<file path="config.mk">
export PLATFORM = ihp-sg13g2
export DESIGN_NAME = pwm_duty_sequencer
export DESIGN_NICKNAME = d
export VERILOG_FILES = /design/src/rtl/pwm_duty_sequencer.sv
export SDC_FILE = /design/constraint.sdc
export NUM_CORES = 1
export LEC_CHECK = 0
export ABC_CLOCK_PERIOD_IN_PS = 4800
export BUFFER_PORTS_ARGS = -buffer_cell sg13g2_buf_2
export CORE_AREA = 24 24 196 285
export DETAILED_ROUTE_END_ITERATION = 12
export DIE_AREA = 0 0 220 309
export GPL_ROUTABILITY_DRIVEN = 0
export PLACE_DENSITY_LB_ADDON = 0.12
export RECOVER_POWER = 50
export SLEW_MARGIN = 15
export SYNTH_ARGS = -nofsm -noshare
export SYNTH_HDL_FRONTEND = slang
export SYNTH_SLANG_ARGS = --single-unit
</file>
<file path="constraint.sdc">
create_clock -name i_clk -period 4.8 [get_ports i_clk]
set_clock_uncertainty 0.15 [all_clocks]
set_input_delay 0 -clock i_clk [delete_from_list [all_inputs] [get_ports i_clk]]
set_output_delay 0 -clock i_clk [all_outputs]
set_load 0.02 [all_outputs]
</file>
<file path="src/rtl/pwm_duty_sequencer.sv">
// Three-phase center-aligned PWM duty sequencer: clamps and slews duty
// commands at period boundaries, and owns PWM arming, disable and fault reset.
//
// Ports:
//   i_clk, i_reset_n          clock, async active-low reset
//   i_enable                  level, request drive running
//   i_fault                   level, gate-driver fault
//   i_fault_clear             pulse, leave FAULT (needs fault=0, enable=0)
//   i_period_tick             pulse, PWM channel A valley
//   i_cmd_valid, o_cmd_ready  duty command handshake
//   i_cmd_duty_[abc]          commanded duty per phase
//   o_duty_[abc]              duty to each PWM channel
//   o_pwm_reset_n             active-low reset to the PWM channels
//   o_state                   0 DISABLED, 1 ARMING, 2 RUN, 3 FAULT
//   o_fault_latched           1 while in FAULT
//   o_at_target               1 in RUN when all duties equal their targets
module pwm_duty_sequencer #(
    parameter int WIDTH       = 12,
    parameter int MAX_STEP    = 16,
    parameter int DUTY_MIN    = 31,
    parameter int DUTY_MAX    = 4065,
    parameter int ARM_PERIODS = 4
) (
    input  logic             i_clk,
    input  logic             i_reset_n,
    input  logic             i_enable,
    input  logic             i_fault,
    input  logic             i_fault_clear,
    input  logic             i_period_tick,
    input  logic             i_cmd_valid,
    output logic             o_cmd_ready,
    input  logic [WIDTH-1:0] i_cmd_duty_a,
    input  logic [WIDTH-1:0] i_cmd_duty_b,
    input  logic [WIDTH-1:0] i_cmd_duty_c,
    output logic [WIDTH-1:0] o_duty_a,
    output logic [WIDTH-1:0] o_duty_b,
    output logic [WIDTH-1:0] o_duty_c,
    output logic             o_pwm_reset_n,
    output logic [1:0]       o_state,
    output logic             o_fault_latched,
    output logic             o_at_target
);

    typedef enum logic [1:0] {
        DISABLED = 2'd0,
        ARMING   = 2'd1,
        RUN      = 2'd2,
        FAULT    = 2'd3
    } state_t;

    localparam int AW = $clog2(ARM_PERIODS + 1);

    localparam logic [WIDTH-1:0]  MID      = {1'b1, {(WIDTH-1){1'b0}}};
    localparam logic [WIDTH-1:0]  DMIN     = WIDTH'(DUTY_MIN);
    localparam logic [WIDTH-1:0]  DMAX     = WIDTH'(DUTY_MAX);
    localparam logic [WIDTH-1:0]  STEP_U   = WIDTH'(MAX_STEP);
    localparam logic signed [WIDTH:0] STEP_S = (WIDTH+1)'(MAX_STEP);
    localparam logic [AW-1:0]     ARM_LAST = AW'(ARM_PERIODS);

    state_t           state, state_n;
    logic [WIDTH-1:0] duty_a, duty_b, duty_c;
    logic [WIDTH-1:0] duty_a_n, duty_b_n, duty_c_n;
    logic [WIDTH-1:0] tgt_a, tgt_b, tgt_c;
    logic [WIDTH-1:0] tgt_a_n, tgt_b_n, tgt_c_n;
    logic [AW-1:0]    arm_cnt, arm_cnt_n;
    logic             pwm_rst_n, pwm_rst_n_n;
    logic             cmd_rdy, cmd_rdy_n;
    logic             flt, flt_n;
    logic             at_tgt, at_tgt_n;
    logic             accept;

    function automatic logic [WIDTH-1:0] clamp(input logic [WIDTH-1:0] v);
        if (v < DMIN)      return DMIN;
        else if (v > DMAX) return DMAX;
        else               return v;
    endfunction

    // Difference taken one bit wider and signed so it can never wrap.
    function automatic logic [WIDTH-1:0] step_toward(
        input logic [WIDTH-1:0] cur,
        input logic [WIDTH-1:0] tgt
    );
        logic signed [WIDTH:0] diff;
        diff = $signed({1'b0, tgt}) - $signed({1'b0, cur});
        if (diff > STEP_S)       return cur + STEP_U;
        else if (diff < -STEP_S) return cur - STEP_U;
        else                     return tgt;
    endfunction

    always_ff @(posedge i_clk or negedge i_reset_n) begin
        if (!i_reset_n) begin
            state     <= DISABLED;
            duty_a    <= MID;
            duty_b    <= MID;
            duty_c    <= MID;
            tgt_a     <= MID;
            tgt_b     <= MID;
            tgt_c     <= MID;
            arm_cnt   <= '0;
            pwm_rst_n <= 1'b0;
            cmd_rdy   <= 1'b0;
            flt       <= 1'b0;
            at_tgt    <= 1'b0;
        end else begin
            state     <= state_n;
            duty_a    <= duty_a_n;
            duty_b    <= duty_b_n;
            duty_c    <= duty_c_n;
            tgt_a     <= tgt_a_n;
            tgt_b     <= tgt_b_n;
            tgt_c     <= tgt_c_n;
            arm_cnt   <= arm_cnt_n;
            pwm_rst_n <= pwm_rst_n_n;
            cmd_rdy   <= cmd_rdy_n;
            flt       <= flt_n;
            at_tgt    <= at_tgt_n;
        end
    end

    always_comb begin
        state_n   = state;
        duty_a_n  = duty_a;
        duty_b_n  = duty_b;
        duty_c_n  = duty_c;
        tgt_a_n   = tgt_a;
        tgt_b_n   = tgt_b;
        tgt_c_n   = tgt_c;
        arm_cnt_n = arm_cnt;
        accept    = 1'b0;

        if (i_fault && state != FAULT) begin
            state_n   = FAULT;
            duty_a_n  = MID;
            duty_b_n  = MID;
            duty_c_n  = MID;
            tgt_a_n   = MID;
            tgt_b_n   = MID;
            tgt_c_n   = MID;
            arm_cnt_n = '0;
        end else begin
            unique case (state)
                DISABLED: begin
                    accept = i_cmd_valid & cmd_rdy;
                    if (i_enable) state_n = ARMING;
                end
                ARMING, RUN: begin
                    if (!i_enable) begin
                        state_n   = DISABLED;
                        duty_a_n  = MID;
                        duty_b_n  = MID;
                        duty_c_n  = MID;
                        tgt_a_n   = MID;
                        tgt_b_n   = MID;
                        tgt_c_n   = MID;
                        arm_cnt_n = '0;
                    end else begin
                        accept = i_cmd_valid & cmd_rdy;
                        if (i_period_tick && state == ARMING) begin
                            if (arm_cnt + AW'(1) == ARM_LAST) begin
                                state_n   = RUN;
                                arm_cnt_n = '0;
                            end else begin
                                arm_cnt_n = arm_cnt + AW'(1);
                            end
                        end
                        // Steps use the targets held before this cycle's command.
                        if (i_period_tick && state == RUN) begin
                            duty_a_n = step_toward(duty_a, tgt_a);
                            duty_b_n = step_toward(duty_b, tgt_b);
                            duty_c_n = step_toward(duty_c, tgt_c);
                        end
                    end
                end
                FAULT: begin
                    if (i_fault_clear && !i_fault && !i_enable)
                        state_n = DISABLED;
                end
                default: state_n = DISABLED;
            endcase
        end

        if (accept) begin
            tgt_a_n = clamp(i_cmd_duty_a);
            tgt_b_n = clamp(i_cmd_duty_b);
            tgt_c_n = clamp(i_cmd_duty_c);
        end
    end

    assign pwm_rst_n_n = (state_n == ARMING) || (state_n == RUN);
    assign cmd_rdy_n   = (state_n != FAULT);
    assign flt_n       = (state_n == FAULT);
    assign at_tgt_n    = (state_n == RUN) &&
                         (duty_a_n == tgt_a_n) &&
                         (duty_b_n == tgt_b_n) &&
                         (duty_c_n == tgt_c_n);

    assign o_cmd_ready     = cmd_rdy;
    assign o_duty_a        = duty_a;
    assign o_duty_b        = duty_b;
    assign o_duty_c        = duty_c;
    assign o_pwm_reset_n   = pwm_rst_n;
    assign o_state         = state;
    assign o_fault_latched = flt;
    assign o_at_target     = at_tgt;

endmodule

</file>
==> qor.csv, run 1 <==
metric,value,unit
outcome,"complete, but fails checks",
failing checks,fanout limit,
top cell type's share of synthesized area,0.226,
Syn Area/Cell,11.5,µm²
Syn Nets,1565,
"area leader, netlist",dfrbpq_1,
Power Density,131,nW/µm²
vias in the first global route,11206,
Fill cells,2907,
pins over their fanout limit,1,
GRT Total Usage,0.104,
Yosys reg bits,81,
CTS Buffer Depth,2,
CP max FO,8,
Hold Path Class,input port to flop,
Post-Layout Cell Count,1647,
Vias,12090,
slew at the pin closest to its max-slew limit,0.656,ns
"CP delay by family, top",simple AND/OR/NAND/NOR gates,
cts bufs inserted,17,
crit path buf inv count,1,
first-pass GRT wire length,80200,µm
Starting Density,0.397,
row count,68,
Worst path max stage delay,0.32,ns
Clock Sinks,81,
hpwl dp,43200,µm
grt total ovfl,0,
initial antenna violation count,0,
"Clk Latency, worst-skew pair",0.31,ns
critical path required time,4.83,ns
total power,2.54,mW
Iter 0 DRT Violations,1031,
CTS tree,done,
RSZ-0062 raised after global routing,false,
Synth cell types,37,
core box area,44200,µm²
final wirelength,53300,µm
Synth area leaders,"dfrbpq_1 (23%), nand2_1 (7.7%), o21ai_1 (7.5%)",
Util after Layout,0.438,
Die W,220,µm
Layout area overhead,10.5,%
Routed Antenna Nets,0,
clk slew on worst S/H paths,0.03,ns
Fmax,272,MHz
DR WL/cell,32.3,µm
final hold violation count,0,
crit path launch type,flop,
placed cell count,1569,
Vias/cell,7.34,
CP max stage cell,o21ai_1,
Post-Synthesis Cells,1522,
peak supply drop,0.00593,V
"Min Clock Period, post-route",3.67,ns
Ports,85,
Setup-failing EPs final,0,
number of inserted diodes,0,
Pins Over Slew Limit,0,
Worst EP arrival,3.70,ns
DRC viols,0,
setup TNS,0,ns
htree depth,4,
# Post-CTS Setup Buffers,0,
warnings from Yosys,1,
synthesized area,17500,µm²
worst-path cell chain,"buf_1, nand2b_1, nand4_1, a221oi_1, nor3_1, o21ai_1, o21ai_1, a21oi_1, nand2_1, nand2_1, a221oi_1, xnor2_1, nor4_1, nand4_1, nor4_2",
Final #Nets,1677,
Leak,1610,nW
Die Ht,309,µm
die area,68000,µm²
Final period util,0.765,
sequential share of the synthesized area,0.226,
Slew HR,0.738,
Critical Path End Type,flop,
Max Cap Violations,0,
largest net degree at the start of global routing,17,
clk root buf,buf_8,
First-pass DRT Iterations,5,
IO buf count,84,
Tapcells,0,
share of layout cells above drive strength 1,0.0449,
critical path class,flop to flop,
-- synthesized netlist by cell type --
master and instances:
a22oi_1 40, and2_1 36, or4_1 13, a221oi_1 57, nor2_2 1, buf_8 4
nand2_1 187, or3_1 18, nand2b_2 1, buf_4 7, and4_1 15, or2_1 22
nand3_1 79, nand3b_1 8, nor4_1 42, buf_1 95, inv_1 80, and3_1 23
a21oi_2 2, nor3_1 51, nor2b_1 30, o21ai_1 144, dfrbpq_1 81, nand2_2 1
nor2_1 133, nand2b_1 49, a21o_1 28, nor2b_2 3, mux2_1 13, buf_2 27
nand4_1 71, xor2_1 12, inv_2 1, nor3_2 3, nor4_2 3, xnor2_1 25
a21oi_1 117
-- cells in the final DEF, fill, tap and decap left out --
cell type      instances
a21o_1                28
a21oi_1              117
a21oi_2                2
a221oi_1              57
a22oi_1               40
and2_1                36
and3_1                23
and4_1                15
buf_1                138
buf_16                16
buf_2                 42
buf_8                  1
dfrbpq_1              81
dlygate4sd3_1         46
inv_1                 95
inv_2                  1
mux2_1                13
nand2_1              187
nand2_2                1
nand2b_1              49
nand2b_2               1
nand3_1               79
nand3b_1               8
nand4_1               71
nor2_1               133
nor2_2                 1
nor2b_1               30
nor2b_2                3
nor3_1                51
nor3_2                 3
nor4_1                42
nor4_2                 3
o21ai_1              144
or2_1                 22
or3_1                 18
or4_1                 13
xnor2_1               25
xor2_1                12
-- routing by layer --
layer | vias up | routed length, µm | GRT usage
Metal1 | 5730 | - | -
Metal2 | 5821 | 28000 | 0.282
Metal3 | 532 | 21000 | 0.140
Metal4 | 7 | 4200 | 0.00911
Metal5 | - | 69 | 0
-- area by class of cell --
type / instances / area [µm²] / share of cell area
flip-flops and latches: 81 / 3970 / 0.205
clock buffers: 17 / 749 / 0.0387
clock inverters: 15 / 81.6 / 0.00422
inverters: 81 / 443 / 0.0229
multi-input cells: 1227 / 12000 / 0.619
repair buffers: 226 / 2130 / 0.110
-- final timing paths --
kind	slack (ns)	start	endpoint	cells after the start
setup / recovery	1.13	o_duty_b[4]	o_at_target	15
hold / removal	0.12	i_cmd_duty_b[11]	tgt_b[11]	3
setup reg to reg	1.13	o_duty_b[4]	o_at_target	15
hold reg to reg	0.13	arm_cnt[2]	arm_cnt[2]	1
max in group asynchronous	3.08	i_reset_n	tgt_c[0]	6
min in group asynchronous	0.30	i_reset_n	o_at_target	2
-- worst register-to-register path, stage delays in order, from the launching register on --
cell      delay, ns
dfrbpq_1       0.21
buf_1          0.18
nand2b_1       0.13
nand4_1        0.14
a221oi_1       0.30
nor3_1         0.14
o21ai_1        0.30
o21ai_1        0.32
a21oi_1        0.29
nand2_1        0.25
nand2_1        0.17
a221oi_1       0.17
xnor2_1        0.15
nor4_1         0.19
nand4_1        0.28
nor4_2         0.17
-- cell families (layout without fill, tap and decap cells) --
group | after synthesis | after routing | share of synthesized area
buffers and inverters | 214 | 339 | 0.0898
and+or+nand+nor | 789 | 789 | 0.411
xor gates and xnor gates | 37 | 37 | 0.0307
DFF | 81 | 81 | 0.226
muxes | 13 | 13 | 0.0135
AOI/OAI and AO/OA | 388 | 388 | 0.229
-- sequential cells by signal, indices dropped and copies added, names as in the netlist --
name and count:
tgt_b 12, o_duty_a 12, tgt_c 12, o_at_target 1, arm_cnt 3, o_fault_latched 1, o_duty_b 12, o_pwm_reset_n 1
o_cmd_ready 1, o_state 2, o_duty_c 12, tgt_a 12
-- through the flow --
stage	instance area (µm²)	hold slack [ns]	setup slack [ns]
finish	19400	0.122	1.13
global route	19400	0.0911	0.822
CTS	19400	0.0895	1.15
detailed placement	17900	0.0644	1.18
global placement	17900	0.0612	1.17
floorplan	17500	-0.0530	2.12
-- power by group --
part,switching [mW],total (mW),internal [mW]
combinational,0.535,0.802,0.267
clock,0.246,0.756,0.509
sequential,0.0303,0.986,0.956
-- what timing repair did --
| item | 4_1_cts | 5_1_grt |
|---|---|---|
| setup endpoints to repair | 0 | 0 |
| hold buffers | 46 | 0 |
| hold endpoints to repair | 52 | 0 |
| resized for setup | 0 | 0 |
Note: power is estimated with default switching activity, not from simulation.
==> run 2: changes to the inputs <==
- ABC_CLOCK_PERIOD_IN_PS: 4800 -> 3800
- clock period: 4.8 -> 3.8 ns (I/O delays scaled with it)
==> run 2 against run 1 <==
- design area up 1.2%
- the flow still finishes with violations (fanout limit)
- largest cell class unchanged
- largest power group unchanged
- first-iteration DRC count up 22%
- global-route usage up 0.28 points
- highest routed layer unchanged
- combinational power up 31%
- via count up 1.8%
- sequential share of layout area down 0.24 points
- non-clock buffer count up 25
- routed wire length up 2.7%
- critical path depth unchanged
- maximum frequency up 8.5%
- setup slack worse by 0.71 ns
- critical path type unchanged
==> qor.csv, run 2 (synthesis gave the netlist of run 1 again) <==
metric,value,unit,change
most frequent cells in the layout,"nand2_1 (187), buf_1 (153), o21ai_1 (144)",,
first-pass GRT wire length,82200,µm,+2.6%
grt total ovfl,0,,unchanged
crit path launch type,flop,,
Iter 0 DRT Violations,1253,,+22%
Layout area overhead,11.8,%,
GRT Total Usage,0.106,,+0.00276
Clock Sinks,81,,unchanged
Die W,220,µm,unchanged
largest net degree at the start of global routing,17,,unchanged
CP max FO,8,,unchanged
Reg area,3970,µm²,unchanged
final setup margin,0.418,ns,-0.711 ns
Starting Density,0.397,,unchanged
failing checks,fanout limit,,
critical path class,flop to flop,,
vias in the first global route,11469,,+2.3%
pins over their fanout limit,1,,unchanged
number of inserted diodes,0,,unchanged
crit path from,o_duty_a[0],,
final hold violation count,0,,unchanged
Slew HR,0.778,,+0.0401
share of layout cells above drive strength 1,0.0478,,+0.00292
Max Cap Violations,0,,unchanged
hpwl dp,44800,µm,+3.8%
Setup WS pre-CTS,0.257,ns,-0.919 ns
CTS Buffer Depth,2,,unchanged
Critical Path End Type,flop,,
peak supply drop,0.00317,V,-47%
"Clk Latency, worst-skew pair",0.31,ns,about the same
final wirelength,54700,µm,+2.7%
slew at the pin closest to its max-slew limit,0.556,ns,-0.101 ns
"most common cell after layout, fill and taps aside",nand2_1,,
Final #Nets,1702,,+1.5%
Post-Layout Cell Count,1672,,+1.5%
CTS tree,done,,
Fill cells,2907,,unchanged
core box area,44200,µm²,unchanged
Multi-input gate area,12000,µm²,unchanged
total power,3.25,mW,+28%
DRC viols,0,,unchanged
Util after Layout,0.443,,+0.00518
"Min Clock Period, post-route",3.38,ns,-0.289 ns
Hold Path Class,input port to flop,,
Routed Antenna Nets,0,,unchanged
DR WL/cell,32.7,µm,+1.2%
RSZ-0062 raised after global routing,false,,
Vias/cell,7.36,,+0.27%
clk root buf,buf_8,,
worst setup path endpoint,o_at_target,,
Vias,12307,,+1.8%
IO buf count,84,,unchanged
R2R Setup Slk,0.42,ns,-0.71 ns
clk slew on worst S/H paths,0.03,ns,about the same
Leak,1600,nW,-0.59%
cell area after layout,19600,µm²,+1.2%
Ports,85,,unchanged
Fmax,296,MHz,+8.5%
cts bufs inserted,17,,unchanged
DP Area,18000,µm²,+0.63%
critical path required time,3.81,ns,-1.02 ns
Die Ht,309,µm,unchanged
placed cell count,1584,,+0.96%
Pins Over Slew Limit,0,,unchanged
Final period util,0.890,,+0.125
Tapcells,0,,unchanged
WHS,0.0495,ns,-0.0729 ns
Power Density,166,nW/µm²,+26%
outcome,"complete, but fails checks",,
First-pass DRT Iterations,5,,unchanged
worst r2r path cells,15,,unchanged
FF-to-FF Start,o_duty_a[0],,
reg2reg end,o_at_target,,
Setup-failing EPs final,0,,unchanged
initial antenna violation count,0,,unchanged
setup TNS,0,ns,unchanged
htree depth,4,,unchanged
row count,68,,unchanged
die area,68000,µm²,unchanged
Worst EP arrival,3.39,ns,-0.31 ns
run 2: changes by cell type in the layout (fill, tap and decap cells not counted):
cell           delta
buf_1            +15
buf_2             +6
dlygate4sd3_1     +4
run 2: repair_timing:
| item | CTS | global route |
|---|---|---|
| hold buffers | 50 | 0 |
| gates resized for setup | 0 | 0 |
| endpoints found under the hold margin | 49 | 0 |
| setup endpoints to repair | 0 | 1 |
| setup buffers | 0 | 6 |
run 2: per-layer routing:
layer	wire (µm)	track usage	up-vias
Metal1	-	-	5786
Metal2	28300	0.291	5842
Metal3	21300	0.143	671
Metal4	5050	0.00885	8
Metal5	41	0	-
run 2: power by group:
group	internal (mW)	total, mW	switching [mW]
Clock	0.643	0.953	0.309
Sequential	1.21	1.25	0.0378
Combinational	0.357	1.05	0.691
run 2: worst min path at each step:
stage | start | to | slack [ns] | cells after the start
2_1_floorplan | i_reset_n | arm_cnt[0] | -0.05 | 0
3_3_place_gp | i_cmd_duty_a[8] | tgt_a[8] | 0.06 | 3
3_5_place_dp | i_cmd_duty_a[8] | tgt_a[8] | 0.06 | 3
4_1_cts | i_cmd_valid | tgt_c[11] | 0.03 | 4
5_1_grt | i_cmd_valid | tgt_c[11] | 0.06 | 4
6_report | i_cmd_valid | tgt_c[11] | 0.05 | 4
run 2: cell type report:
type,count,share of cell area
Inverter,81,0.0226
Timing Repair Buffer,251,0.121
Multi-Input combinational cell,1227,0.612
Clock buffer,17,0.0383
Clock inverter,15,0.00417
Sequential cell,81,0.203
run 2: worst max-delay path, stage by stage, from the launching register on:
cell and delay [ns]:
dfrbpq_1 0.23, nand2b_1 0.14, a21o_1 0.16, o21ai_1 0.35, buf_1 0.19, nand3_1 0.14
nand4_1 0.08, nand4_1 0.24, and4_1 0.22, nor2_1 0.28, nor2_1 0.17, a221oi_1 0.18
nand4_1 0.21, nor4_2 0.19, nand4_1 0.17, nor4_2 0.15
==> run 3: changes to the inputs <==
- BUFFER_PORTS_ARGS: -buffer_cell sg13g2_buf_2 -> -buffer_cell sg13g2_buf_1
- TNS_END_PERCENT: not set -> 50
==> run 3 against run 2 <==
- the run still ends with fanout limit unresolved
- total power shrank 0.98%
- global-route usage fell by 0.14 points
- design area fell by 0.83%
- final cell count down 0.36%
- count of clock-buffer cells in the layout did not move
- register-to-register slack worse by 0.14 ns
- highest routed layer unchanged
==> qor.csv, run 3 (synthesis gave the netlist of run 1 again) <==
metric,value,unit,change
Metal4 WL post-DR,4560,µm,-9.7%
Final period util,0.926,,+0.0362
Critical Path End Type,flop,,
number of inserted diodes,0,,unchanged
slew at the pin closest to its max-slew limit,0.534,ns,-0.0212 ns
vias in the first global route,11356,,-0.99%
worst hold path depth,4,,unchanged
outcome,"complete, but fails checks",,
post_cts resized,0,,unchanged
share of layout cells above drive strength 1,0.0216,,-0.0262
Starting Density,0.397,,unchanged
Fmax,284,MHz,-3.9%
failing checks,fanout limit,,
initial antenna violation count,0,,unchanged
Routed Antenna Nets,0,,unchanged
clk slew on worst S/H paths,0.03,ns,about the same
Leak,1600,nW,-0.22%
cts bufs inserted,17,,unchanged
DRC viols,0,,unchanged
core box area,44200,µm²,unchanged
RSZ-0062 raised after global routing,false,,
IO buf count,84,,unchanged
most frequent cells in the layout,"buf_1 (196), nand2_1 (187), o21ai_1 (144)",,
"Min Clock Period, post-route",3.52,ns,+0.138 ns
Max Cap Violations,0,,unchanged
Final #Nets,1696,,-0.35%
hold_sp,i_cmd_valid,,
Worst EP arrival,3.54,ns,+0.15 ns
Die W,220,µm,unchanged
CTS Buffer Depth,2,,unchanged
pins over their fanout limit,1,,unchanged
"most common cell after layout, fill and taps aside",buf_1,,
Metal2 WL,28000,µm,-1.2%
crit path launch type,flop,,
Ports,85,,unchanged
First-pass DRT Iterations,5,,unchanged
CP max FO,8,,unchanged
final hold violation count,0,,unchanged
Iter 0 DRT Violations,1000,,-20%
Metal3 wire length,21000,µm,-1.3%
DP Area,17800,µm²,-0.85%
Worst Hold Path EP,tgt_b[11],,
htree depth,4,,unchanged
Power Density,166,nW/µm²,-0.15%
largest net degree at the start of global routing,17,,unchanged
Setup-failing EPs final,0,,unchanged
reg2reg end,o_at_target,,
Vias,12138,,-1.4%
final wirelength,53600,µm,-2.1%
Layout area overhead,10.8,%,
Slew HR,0.787,,+0.00847
cell area after layout,19400,µm²,-0.83%
Die Ht,309,µm,unchanged
row count,68,,unchanged
Pins Over Slew Limit,0,,unchanged
worst r2r path cells,14,,-1
"Clk Latency, worst-skew pair",0.31,ns,about the same
CTS tree,done,,
Vias/cell,7.29,,-1.0%
Clock Sinks,81,,unchanged
first-pass GRT wire length,80900,µm,-1.6%
DR WL/cell,32.2,µm,-1.7%
FF-to-FF Start,o_duty_b[7],,
die area,68000,µm²,unchanged
critical path required time,3.82,ns,about the same
Hold Path Class,input port to flop,,
Tapcells,0,,unchanged
setup TNS,0,ns,unchanged
critical path class,flop to flop,,
GRT Total Usage,0.105,,-0.00140
R2R Setup Slk,0.28,ns,-0.14 ns
clk root buf,buf_8,,
grt total ovfl,0,,unchanged
peak supply drop,0.00567,V,+79%
hpwl dp,43800,µm,-2.2%
[run 3: cell types whose count changed in the layout (fill, tap and decap cells not counted), sizes merged]
| cell | before | now |
|---|---|---|
| buf | 218 | 217 |
| dlygate4sd3 | 50 | 45 |
[run 3: worst max-delay path: stages, from the launching register on]
cell and delay, ns:
dfrbpq_1 0.24, inv_1 0.15, o21ai_1 0.17, nand4_1 0.32, nor3_1 0.20, o21ai_1 0.22
o21ai_1 0.34, a21oi_1 0.22, nand2_1 0.19, nand2_1 0.20, a221oi_1 0.28, xnor2_1 0.15
nor4_1 0.16, nand4_1 0.24, nor4_2 0.16
[run 3: where the power goes]
part | internal [mW] | total (mW) | switching [mW]
Combinational | 0.341 | 1.02 | 0.676
Sequential | 1.21 | 1.25 | 0.0379
Clock | 0.643 | 0.952 | 0.308
Total | 2.19 | 3.21 | 1.02
[run 3: per-stage QoR]
step                setup WS [ns]  hold slack (ns)  std cells  power [mW]   util
global placement            0.392           0.0907       1584        2.22  0.403
detailed placement          0.348           0.0954       1584        2.22  0.403
floorplan                    1.12          -0.0530       1522        1.96      -
CTS                         0.315          0.00398       1661        3.20  0.439
global route               0.0106           0.0489       1666        3.36  0.440
finish                      0.280           0.0278       1666        3.21  0.440
[run 3: final cells by class]
cell class | instances | area (µm²)
Inverter | 81 | 443
Fill cell | 2954 | 24700
Clock buffer | 17 | 749
Sequential cell | 81 | 3970
Timing Repair Buffer | 245 | 2200
Multi-Input combinational cell | 1227 | 12000
Clock inverter | 15 | 81.6
[run 3: worst max-delay path by stage]
stage                 from     endpoint  depth (start not counted)
3_3_place_gp      tgt_b[4]  o_at_target                         14
3_5_place_dp      tgt_a[5]  o_at_target                         15
5_1_grt        o_duty_b[7]  o_at_target                         14
2_1_floorplan  o_duty_a[3]  o_at_target                         16
6_report       o_duty_b[7]  o_at_target                         14
4_1_cts           tgt_a[5]  o_at_target                         15
[run 3: what timing repair did]
item                                    CTS  global route
endpoints found under the hold margin    48             0
hold buffers                             45             0
endpoints found under the setup margin    0             1
setup buffers                             0             5
[run 3: routing by layer]
metal	GRT usage	share of wire	up-vias
Metal1	-	-	5775
Metal2	0.287	0.52	5738
Metal3	0.141	0.39	621
Metal4	0.00898	0.085	4
Metal5	0	0.00037	-
